==> src/rtl/bit_alu_serial_ctrl.sv <==
// Bit-serial sequencer for a 1-bit bit_alu: latches one WIDTH-bit operation,
// steps the ALU LSB first, one bit per cycle, and hands back the assembled word.
module bit_alu_serial_ctrl #(
  parameter int WIDTH = 8
) (
  input  logic             clk,
  input  logic             rst_n,
  input  logic             in_valid,
  output logic             in_ready,
  input  logic [1:0]       op,
  input  logic [WIDTH-1:0] opa,
  input  logic [WIDTH-1:0] opb,
  output logic             out_valid,
  input  logic             out_ready,
  output logic [WIDTH-1:0] result,
  output logic             busy,
  output logic [1:0]       alu_sel,
  output logic             alu_a,
  output logic             alu_b,
  input  logic             alu_y
);

  localparam int CNT_W = $clog2(WIDTH);
  localparam logic [CNT_W-1:0] LAST_BIT = CNT_W'(WIDTH - 1);

  typedef enum logic [1:0] {
    IDLE = 2'd0,
    RUN  = 2'd1,
    DONE = 2'd2
  } state_t;

  state_t           state_q;
  logic [CNT_W-1:0] cnt_q;
  logic [1:0]       op_q;
  logic [WIDTH-1:0] opa_q;
  logic [WIDTH-1:0] opb_q;
  logic [WIDTH-1:0] result_q;

  always_ff @(posedge clk) begin
    if (!rst_n) begin
      state_q  <= IDLE;
      cnt_q    <= '0;
      op_q     <= '0;
      opa_q    <= '0;
      opb_q    <= '0;
      result_q <= '0;
    end else begin
      case (state_q)
        IDLE: begin
          if (in_valid) begin
            op_q     <= op;
            opa_q    <= opa;
            opb_q    <= opb;
            result_q <= '0;
            cnt_q    <= '0;
            state_q  <= RUN;
          end
        end
        RUN: begin
          // alu_y reflects the bit currently being driven, so capture it in place
          result_q[cnt_q] <= alu_y;
          if (cnt_q == LAST_BIT) begin
            cnt_q   <= '0;
            state_q <= DONE;
          end else begin
            cnt_q <= cnt_q + 1'b1;
          end
        end
        DONE: begin
          if (out_ready) begin
            state_q <= IDLE;
          end
        end
        default: state_q <= IDLE;
      endcase
    end
  end

  assign in_ready  = (state_q == IDLE);
  assign busy      = (state_q != IDLE);
  assign out_valid = (state_q == DONE);
  assign result    = result_q;

  // ALU inputs are forced to zero whenever no bit is being processed
  assign alu_sel = (state_q == RUN) ? op_q : 2'b00;
  assign alu_a   = (state_q == RUN) & opa_q[cnt_q];
  assign alu_b   = (state_q == RUN) & opb_q[cnt_q];

endmodule
==> config.mk <==
export PLATFORM = asap7
export DESIGN_NAME = bit_alu_serial_ctrl
export DESIGN_NICKNAME = d
export VERILOG_FILES = /design/src/rtl/bit_alu_serial_ctrl.sv
export SDC_FILE = /design/constraint.sdc
export NUM_CORES = 1
export LEC_CHECK = 0
export BUFFER_PORTS_ARGS = -buffer_cell BUFx2_ASAP7_75t_R
export CAP_MARGIN = 20
export CORE_MARGIN = 1.5
export CORE_UTILIZATION = 45
export CORNER = BC
export CTS_CLUSTER_SIZE = 20
export DETAILED_ROUTE_END_ITERATION = 8
export PLACE_DENSITY_LB_ADDON = 0.05
export SYNTH_ARGS = -nofsm -noshare
export SYNTH_HDL_FRONTEND = slang
export SYNTH_SLANG_ARGS = --single-unit
==> constraint.sdc <==
# times in ps, capacitances in fF
create_clock -name clk -period 290 [get_ports clk]
set_input_delay 29 -clock clk [delete_from_list [all_inputs] [get_ports clk]]
set_output_delay 29 -clock clk [all_outputs]
set_load 2 [all_outputs]
# Yosys cells after proc, flatten, opt, wreduce, memory -nomap -nowiden
# Index checks and enable logic that the tools add are counted.
# word_totals
register_bits,31
in_bits,23
# classes
add_sub_neg,1
n_lt_le_gt_ge,2
eq_ne,6
n_mux,17
bitwise,2
n_reduce_logical,7
# op_table
cell,n
$pmux W8 S2,1
$bwmux W8,1
$mux W2,4
$mux W8,1
$bmux W1 S3,2
$mux W3,2
$pmux W2 S3,1
$pmux W3 S2,1
$lt A3 B4 Y1 const B,1
$ne A2 B2 Y1 const B,2
$reduce_and A2 Y1,2
$reduce_bool A2 Y1,2
$add A3 B1 Y3 const B,1
$demux W1 S3,1
$eq A3 B3 Y1 const B,1
$ge A3 B1 Y1 const B,1
$mux W1,3
$reduce_and A3 Y1,1
$and A1 B1 Y1,2
$eq A2 B1 Y1 const B,1
$eq A2 B2 Y1 const B,1
$logic_not A2 Y1,1
$ne A2 B1 Y1 const B,1
$logic_and A1 B1 Y1,1

# Logic depth before layout (Yosys ltp)
# Gate-level depths: netlist (run 1).
# depth
ltp_word,6
ltp_mapped,6
depth_no_buf,4

# Worst setup path after synthesis (run 1)
# OpenSTA, ideal clock, no wires.
# synth_path
kind,register to output
from,reg cnt_q[1]
to,out alu_a
arrival_ps,132.5
required_ps,261.0
path_slack_ps,128.5
path_stages_with_launch,7
n_path_buf,2
path_cell_list,DFFHQNx1 -> BUFx6f -> BUFx6f -> NAND2x1 -> OA211x2 -> OA21x2 -> AO21x1
# synth_via
elab_chain_cells,3
# synth_lines
element,line_no,rtl
from (decl),33,logic [CNT_W-1:0] cnt_q;
from (signal assigned),66,cnt_q <= cnt_q + 1'b1;
$bmux W1 S3,86,assign alu_a = (state_q == RUN) & opa_q[cnt_q];
$mux W1 (implied by the code),86,
$and A1 B1 Y1,86,
to (decl),18,"output logic alu_a,"
# No other way between the ends. The select of a mux whose other input is x is not followed.

# Worst setup path after layout (run 1)
# layout_path
from,reg cnt_q[0]
to,out alu_a
# Same word-level chain as after synthesis.

==> flow_summary_export.csv, run 1 <==
group,metric,value,unit
run_status,status,"complete, no violations",
floorplanning,effective_utilization_at_floorplan,0.4621,
route,drc_errors,0,
power_and_ir_drop,leakagePower,16.64,nW
placement,dp.final_hpwl,323.9,um
sta,hold_violations,0,
yosys,synth_common_cells,"31 x DFFHQNx1, 25 x OA211x2, 22 x INVx1, 18 x NAND2x1, 15 x OA21x2",
critical_path,cp-end-kind,"primary output",
route,route.vias.total,1656,
clock_network,cts_buffer_depth,2,
sta,timing.final.crit_share,0.8447,
yosys,post_synth_num_cell_types,22,
sta,rsz_0062_raised_after_global_routing,"no",
yosys,mappedNetlistArea,23.30,sq um
yosys,seq_area_frac_synth,0.3880,
critical_path,path_max_fanout,12,
clock_network,clock_sinks,31,
global_routing,grtUsageTotal,0.05497,
clock_network,cts_hold_buffers,0,
clock_network,cts_repair_resized_insts,0,
route,ant_nets,0,
clock_network,cts_tree,"done",
floorplanning,floorplan.die.height,10.20,um
floorplanning,rows,26,
sta,setup-violations-final,0,
yosys,ys_warn_count,1,
layout,final_net_count,238,
power_and_ir_drop,pwr_cell_area,12580,nW/um^2
power_and_ir_drop,vdd.ir_drop.worst,1.847,mV
min_path,hold_class,"input port to register",
placement,place.gp.congestion,0.5161,
route,wl_per_cell,1.608,um
yosys,synthTopCellsByArea,"DFFHQNx1 39%, OA211x2 13%, NAND2x1 6.8%",
sta,clock_skew,2.724,ps
critical_path,worst-endpoint-required,261,ps
clock_network,cts-buffers-inserted,5,
floorplanning,core_area,50.42,sq um
critical_path,setup.worst_path.start_class,"register",
global_routing,grt_start_max_net_pins,32,
sta,worst_pin_slew,100.5,ps
clock_network,htreeDepth,2,
sta,relSlewSlack,0.6860,
sta,hold_ws,9.821,ps
yosys,synth_most_common_cell,"DFFHQNx1",
layout,final.fill_count,286,
global_routing,grt_overflow,0,
layout,area_growth_syn_to_layout,15.21,%
floorplanning,floorplan.die_area,103.9,sq um
placement,place.port_buffers,37,
sta,min_period,245.0,ps
yosys,ys_ff_latch,31,
floorplanning,ioPinCount,38,
sta,fmax,4.082,GHz
route,detail_route.first_pass.iterations,2,
global_routing,vias_in_the_first_global_route,1610,
layout,diodes,0,
flow_run,maxCapViolations,0,
yosys,synth_async_sr_flop_share,0,
clock_network,number_of_setup_buffers_added_after_cts,0,
clock_network,worst_skew_pair_later_pin_latency,37,ps
route,route.final.wire_length,431,um
yosys,netlist.top_cell.by_area,"DFFHQNx1",
yosys,synth_largest_type_area_fraction,0.3880,
route,avgViaCountPerCell,6.179,
critical_path,cp_data_arrival_time,216,ps
route,initialDrtViolationCount,41,
sta,totalNegativeSetupSlack,0,ps
critical_path,timing_worst_setup_path_type,"register to primary output",
clock_network,cts.clk_slew.worst_paths,22,ps
yosys,ys_dominant_reg_cell,"DFFHQNx1",
yosys,synthesis.instances,184,
clock_network,clock_tree.root_cell,"BUFx2",
yosys,synthesis.area_per_instance,0.1266,sq um
sta,final-max-slew-violation-count,0,
global_routing,grt_pass1_wl,710,um
yosys,nets_in_the_synthesized_netlist,207,
layout,share_of_final_layout_standard_cells_stronger_than_drive_strength_1,0.4769,
floorplanning,fp.dieW,10.20,um
## through the flow
| step | instances | worst slack (ps) | instance area (sq um) | power (mW) | util |
|---|---|---|---|---|---|
| 2_1_floorplan | 184 | 128.5 | 23.30 | 0.2362 | - |
| 3_3_place_gp | 260 | 89.76 | 26.17 | 0.2452 | 0.5191 |
| 3_5_place_dp | 260 | 86.41 | 26.17 | 0.2459 | 0.5191 |
| 4_1_cts | 268 | 42.83 | 26.84 | 0.3401 | 0.5324 |
| 5_1_grt | 268 | 35.03 | 26.84 | 0.3477 | 0.5324 |
| 6_report | 268 | 45.04 | 26.84 | 0.3377 | 0.5324 |
## flip-flops by register name (all words and copies together), names as in the netlist
name and count:
op_q 2, result 8, opa_q 8, cnt_q 3, state_q 2, opb_q 8
## routing by layer
| layer | global-route usage | wire (um) |
|---|---|---|
| M2 | 0.1013 | 156 |
| M6 | 0 | 0 |
| M5 | 0.02326 | 25 |
| M3 | 0.1124 | 212 |
| M7 | 0 | 0 |
| M4 | 0.03125 | 36 |
## kinds of logic after synthesis
group,synth area share
buffers and inverters,0.1133
AOI/OAI and AO/OA,0.2635
DFF,0.3880
and+or+nand+nor,0.2353
## final timing paths
path	from	to	slack, ps	depth (start not counted)
max reg2reg	state_q[0]	opb_q[5]	106	3
min reg2reg	result[3]	result[3]	50	2
max	cnt_q[0]	alu_a	45	5
min	opb[4]	opb_q[4]	10	2
## critical path: stages, from the launching register on
cell and delay (ps):
DFFHQNx1 63, INVx1 29, OA211x2 37, OA21x2 17, AO21x1 15, BUFx2 16
## placed cells by master, fill, tap and decap left out
cell type,Yosys,layout
BUFx3,4,2
INVx1,22,22
NOR2x1,8,8
INVx2,1,1
AOI211x1,5,5
OR5x1,2,2
INVx5,1,1
BUFx2,6,43
BUFx4f,0,2
NAND2x1,18,18
OR2x2,8,8
AND2x4,1,1
OR4x1,1,1
NAND2x2,1,1
OA211x2,25,25
AND2x2,4,4
AO32x1,1,1
AND3x1,14,14
OA21x2,15,15
AO21x1,8,8
DFFHQNx1,31,31
AND4x1,3,3
## cell type report
type                    instances  area (sq um)  share of cell area
repair buffers                 39         2.872              0.1070
inverters                      24         1.123             0.04183
well taps                      52         1.516             0.05649
multi-input cells             114         11.62              0.4329
clock buffers                   8        0.6707             0.02499
flip-flops and latches         31         9.040              0.3368
## report_power, final
group | internal (mW) | switching [mW]
clock | 0.0440 | 0.0541
combinational | 0.0324 | 0.0286
sequential | 0.171 | 0.00760
Power figures use the tool's default switching activity.
==> run 2: changes to the inputs <==
Settings changed: ABC_AREA set to 1.
Clock period 290 ps to 230 ps, I/O delays scaled along.
==> run 2 against run 1 <==
- global-route usage down 0.24 points
- via count up 5.7%
- count of clock-buffer cells in the layout down 1
- cell count up 21%
- critical endpoint is now alu_b
- largest power group unchanged
==> flow_summary_export.csv, run 2 <==
group,metric,value,unit
placement,place.port_buffers,37,
route,ant_nets,0,
clock_network,cts_buffer_depth,2,
yosys,nets_in_the_synthesized_netlist,232,
sta,clock_skew,2.660,ps
placement,place.gp.congestion,0.5165,
layout,area_growth_syn_to_layout,20.72,%
global_routing,vias_in_the_first_global_route,1759,
sta,hold_violations,0,
sta,min_period,220.4,ps
layout,final_net_count,289,
yosys,post_synth_num_cell_types,21,
sta,timing.final.crit_share,0.9583,
floorplanning,effective_utilization_at_floorplan,0.4618,
sta,setup-violations-final,0,
critical_path,setup.worst_path.start_class,"register",
sta,final-max-slew-violation-count,0,
yosys,synth_most_common_cell,"NAND2x1",
yosys,synthesis.instances,209,
global_routing,grt_pass1_wl,765,um
min_path,hold_class,"input port to register",
global_routing,grt-busiest-layer,"M2",
sta,totalNegativeSetupSlack,0,ps
layout,diodes,0,
floorplanning,floorplan.die.height,10.74,um
floorplanning,floorplan.die_area,115.3,sq um
yosys,ys_dominant_reg_cell,"DFFHQNx1",
sta,relSlewSlack,0.7093,
floorplanning,ioPinCount,38,
floorplanning,core_area,58.38,sq um
yosys,synth_common_cells,"33 x NAND2x1, 31 x DFFHQNx1, 31 x INVx1, 27 x NOR2x1, 19 x AOI21x1",
global_routing,use_m2,0.1099,
yosys,seq_area_frac_synth,0.3353,
power_and_ir_drop,leakagePower,17.98,nW
yosys,mappedNetlistArea,26.96,sq um
sta,fmax,4.537,GHz
global_routing,grt_start_max_net_pins,39,
yosys,synthTopCellsByArea,"DFFHQNx1 34%, NAND2x1 11%, NOR2x1 8.8%",
yosys,netlist.top_cell.by_area,"DFFHQNx1",
route,detail_route.first_pass.iterations,2,
yosys,synth_async_sr_flop_share,0,
route,drc_errors,0,
layout,final_cell_mix,"60 x BUFx2, 33 x NAND2x1, 31 x INVx1, 31 x DFFHQNx1, 26 x NOR2x1",
power_and_ir_drop,vdd.ir_drop.worst,2.935,mV
floorplanning,rows,28,
route,avgViaCountPerCell,5.418,
global_routing,grt_overflow,0,
placement,place_inst,295,
critical_path,cp-end-kind,"primary output",
clock_network,cts-buffers-inserted,5,
placement,dp.final_hpwl,339,um
global_routing,grt.m3_usage,0.09986,
clock_network,clock_tree.root_cell,"BUFx2",
yosys,ys_warn_count,1,
layout,share_of_final_layout_standard_cells_stronger_than_drive_strength_1,0.3483,
power_and_ir_drop,pwr_cell_area,17210,nW/um^2
clock_network,worst_skew_pair_later_pin_latency,37,ps
layout,final.fill_count,321,
route,route.final.wire_length,450,um
layout,layout_commonest_cell,"BUFx2",
route,route.vias.total,1750,
clock_network,clock_sinks,31,
sta,rsz_0062_raised_after_global_routing,"no",
critical_path,worst-endpoint-required,207,ps
clock_network,htreeDepth,2,
global_routing,global_route.usage.m4,0.02496,
clock_network,cts_tree,"done",
flow_run,maxCapViolations,0,
layout,fin_cells,323,
route,wl_per_cell,1.393,um
run_status,status,"complete, no violations",
critical_path,cp_data_arrival_time,197,ps
global_routing,grtUsageTotal,0.05257,
clock_network,cts.clk_slew.worst_paths,23,ps
sta,worst_pin_slew,93.04,ps
critical_path,timing_worst_setup_path_type,"register to primary output",
yosys,synth_largest_type_area_fraction,0.3353,
floorplanning,fp.dieW,10.74,um
critical_path,path_max_fanout,6,
yosys,ys_ff_latch,31,
route,initialDrtViolationCount,13,
yosys,synthesis.area_per_instance,0.1290,sq um
run 2: changes by cell type in the layout (fill, tap and decap cells not counted), sizes merged, moves of 14 or more:
cell | previous run | this run
NAND2 | 19 | 35
AOI21 | 0 | 19
OA211 | 25 | 0
AND3 | 14 | 0
NOR2 | 8 | 32
BUF | 47 | 68
run 2: path summary, 6_finish.rpt:
| path | to | slack [ps] | start | cells after the start |
|---|---|---|---|---|
| worst max-delay path | alu_b | 10 | state_q[0] | 6 |
| worst min-delay path | state_q[1] | 5 | rst_n | 3 |
| worst max register to register | opa_q[2] | 26 | state_q[1] | 5 |
| worst min register to register | opa_q[3] | 41 | opa_q[3] | 1 |
run 2: cell type report:
class | instances | area (sq um) | area share
inverters | 32 | 1.443 | 0.04435
flip-flops and latches | 31 | 9.040 | 0.2778
clock inverters | 1 | 0.07290 | 0.002240
multi-input cells | 135 | 15.05 | 0.4624
well taps | 56 | 1.633 | 0.05018
repair buffers | 61 | 4.593 | 0.1411
clock buffers | 7 | 0.7144 | 0.02195
run 2: cell families after synthesis:
family | synth area share
AO/OA/AOI/OAI | 0.2596
flip-flops | 0.3353
AND/OR/NAND/NOR | 0.2964
buffers and inverters | 0.1087
run 2: metrics by stage:
step | power (mW) | hold slack, ps | setup WS (ps) | area [sq um] | utilization
detailed placement | 0.4145 | 40.04 | 38.14 | 30.21 | 0.5175
global placement | 0.4142 | 39.66 | 37.12 | 30.21 | 0.5175
floorplan | 0.4060 | 27.13 | 58.16 | 26.96 | -
finish | 0.5600 | 5.410 | 9.584 | 32.54 | 0.5574
global route | 0.5793 | 3.822 | 0.3245 | 32.54 | 0.5574
CTS | 0.5642 | 3.976 | 1.172 | 32.48 | 0.5564
run 2: timing repair:
action | CTS | global route
pin swaps | 1 | 0
setup buffers | 2 | 0
endpoints found under the hold margin | 18 | 0
resized for setup | 0 | 1
hold buffers | 18 | 0
setup endpoints to repair | 2 | 2
run 2: metal layers:
layer  routed length [um]  vias to the layer above
M1                      -                      774
M2                    182                      903
M3                    212                       49
M4                     29                       24
M5                     25                        0
M6                      0                        0
M7                      0                        -
run 2: report_power, final:
group	switching [mW]	leakage, nW	internal (mW)
registers	0.0183	5.03	0.233
logic	0.101	12.4	0.0614
clock network	0.0749	0.582	0.0712
run 2: critical path, stage by stage, from the launching register on:
cell and delay, ps:
DFFHQNx1 54, INVx1 24, NAND2x2 26, NOR2x2 21, OAI21x1 9, NAND2x1 7
BUFx2 16
==> run 3: changes to the inputs <==
Settings changed: BUFFER_PORTS_ARGS -buffer_cell BUFx2_ASAP7_75t_R to not set, DONT_BUFFER_PORTS set to 1.
Clock period 230 ps to 265 ps, I/O delays scaled along.
==> run 3 against run 2 <==
- core utilization is 4.7 points lower
- clock skew is 0.19 ps higher
- first-iteration DRC count grew to 3.2 times the previous value
- cell count is 11% lower
- register-to-register slack better by 28 ps
==> flow_summary_export.csv, run 3 (synthesized netlist as in run 2, its figures left out) <==
group,metric,value,unit
floorplanning,ioPinCount,38,
clock_network,clock_tree.root_cell,"BUFx2",
power_and_ir_drop,totalPowerFinal,0.4647,mW
power_and_ir_drop,netSwitchingFraction,0.3455,
global_routing,grt_start_max_net_pins,39,
floorplanning,effective_utilization_at_floorplan,0.4618,
clock_network,worst_skew_pair_later_pin_latency,37,ps
placement,place.port_buffers,0,
critical_path,cp-end-kind,"primary output",
layout,final_net_count,255,
route,initialDrtViolationCount,41,
flow_run,maxCapViolations,0,
sta,setup-violations-final,0,
route,drc_errors,0,
floorplanning,floorplan.die.height,10.74,um
layout,layout_commonest_cell,"NAND2x1",
global_routing,grtUsageTotal,0.05061,
clock_network,htreeDepth,2,
power_and_ir_drop,leakagePower,15.78,nW
sta,final-max-slew-violation-count,0,
power_and_ir_drop,power.share.clock,0.258,
critical_path,path_max_fanout,13,
floorplanning,rows,28,
clock_network,cts.clk_slew.worst_paths,22,ps
clock_network,cts-buffers-inserted,5,
route,route.final.wire_length,444,um
route,route.vias.total,1639,
sta,relSlewSlack,0.7025,
sta,totalNegativeSetupSlack,0,ps
layout,final_cell_mix,"33 x NAND2x1, 31 x INVx1, 31 x BUFx2, 31 x DFFHQNx1, 27 x NOR2x1",
layout,multi_input_area,14.99,sq um
route,avgViaCountPerCell,5.691,
placement,dp.final_hpwl,338.8,um
layout,regArea,9.040,sq um
power_and_ir_drop,power.internal,0.3041,mW
sta,clock_skew,2.847,ps
critical_path,slowest_delay,69,ps
floorplanning,core_area,58.38,sq um
clock_network,clock_sinks,31,
global_routing,grt_pass1_wl,739,um
power_and_ir_drop,power.share.combinational,0.265,
power_and_ir_drop,power.sequential.fraction,0.476,
floorplanning,floorplan.die_area,115.3,sq um
power_and_ir_drop,vdd.ir_drop.worst,2.429,mV
sta,rsz_0062_raised_after_global_routing,"no",
clock_network,cts_repair_resized_insts,0,
route,ant_nets,0,
route,wl_per_cell,1.542,um
critical_path,setup.worst_path.start_class,"register",
layout,area_growth_syn_to_layout,10.55,%
clock_network,cts_buffer_depth,2,
global_routing,vias_in_the_first_global_route,1686,
global_routing,grt_overflow,0,
sta,worst_pin_slew,95.21,ps
sta,timing.final.crit_share,0.8897,
layout,diodes,0,
clock_network,cts_tree,"done",
sta,min_period,235.8,ps
critical_path,crit_path_cell_trace,"INVx1 > NOR2x1 > NAND2x1 > NAND2x1 > OAI21x1 > NAND2x1",
route,detail_route.first_pass.iterations,2,
power_and_ir_drop,p_sw,0.1606,mW
power_and_ir_drop,pwr_cell_area,15590,nW/um^2
clock_network,number_of_setup_buffers_added_after_cts,0,
critical_path,cp_slowest_cell,"DFFHQNx1",
min_path,hold_class,"input port to register",
critical_path,crit_path_frequent_cell,"NAND2x1",
critical_path,timing_worst_setup_path_type,"register to primary output",
sta,fmax,4.241,GHz
sta,hold_violations,0,
critical_path,worst-endpoint-required,239,ps
placement,place.gp.congestion,0.5111,
critical_path,cp_data_arrival_time,209,ps
run_status,status,"complete, no violations",
layout,final.fill_count,338,
floorplanning,fp.dieW,10.74,um
layout,share_of_final_layout_standard_cells_stronger_than_drive_strength_1,0.2457,
## run 3: cell count changes in the layout (fill, tap and decap cells not counted), sizes merged
cell / change
BUF: -34
INV: -1
## run 3: metal layers
layer | global-route usage | up-vias | wire [um]
M1 | - | 705 | -
M2 | 0.1011 | 851 | 167
M3 | 0.1010 | 57 | 213
M4 | 0.02531 | 26 | 36
M5 | 0.01993 | 0 | 26
M6 | 0 | 0 | 0
M7 | 0 | - | 0
## run 3: final timing paths
kind | startpoint | endpoint | slack (ps) | depth (start not counted)
min reg2reg | opa_q[4] | opa_q[4] | 40 | 1
min | rst_n | result[7] | 1 | 2
max reg2reg | state_q[1] | opa_q[3] | 53 | 5
max | cnt_q[0] | alu_a | 29 | 6
## run 3: worst max-delay path: cells and delay by family, from the launching register on
family / cells / cell delay (ps)
compound gates: 1 / 11
buf+inv: 1 / 21
flops: 1 / 69
simple gates: 4 / 69
## run 3: through the flow
step	cell area, sq um	cells	util	worst slack, ps	hold WS, ps
finish	29.80	288	0.5105	29.22	0.9606
global route	29.80	288	0.5105	14.61	0.3761
global placement	27.19	255	0.4658	69.54	27.25
floorplan	26.96	209	-	91.47	30.63
detailed placement	27.19	255	0.4658	68.37	27.57
CTS	29.36	282	0.5030	26.64	0.2408
## run 3: timing repair
item / 4_1_cts / 5_1_grt
setup endpoints to repair: 0 / 0
hold buffers: 20 / 6
endpoints found under the hold margin: 30 / 6
## run 3: final cells by class
cell class                      instances  area share
Clock buffer                            7     0.02397
Inverter                               32     0.04843
Multi-Input combinational cell        135      0.5029
Sequential cell                        31      0.3033
Tap cell                               56     0.05479
Timing Repair Buffer                   27     0.06654
## run 3: power by group through the flow
stage          clock (mW)  sequential (mW)  combinational [mW]
3_3_place_gp            0            0.228               0.113
2_1_floorplan           0            0.221               0.131
3_5_place_dp            0            0.229               0.113
4_1_cts             0.122            0.222               0.123
6_report            0.120            0.221               0.123
5_1_grt             0.128            0.223               0.131
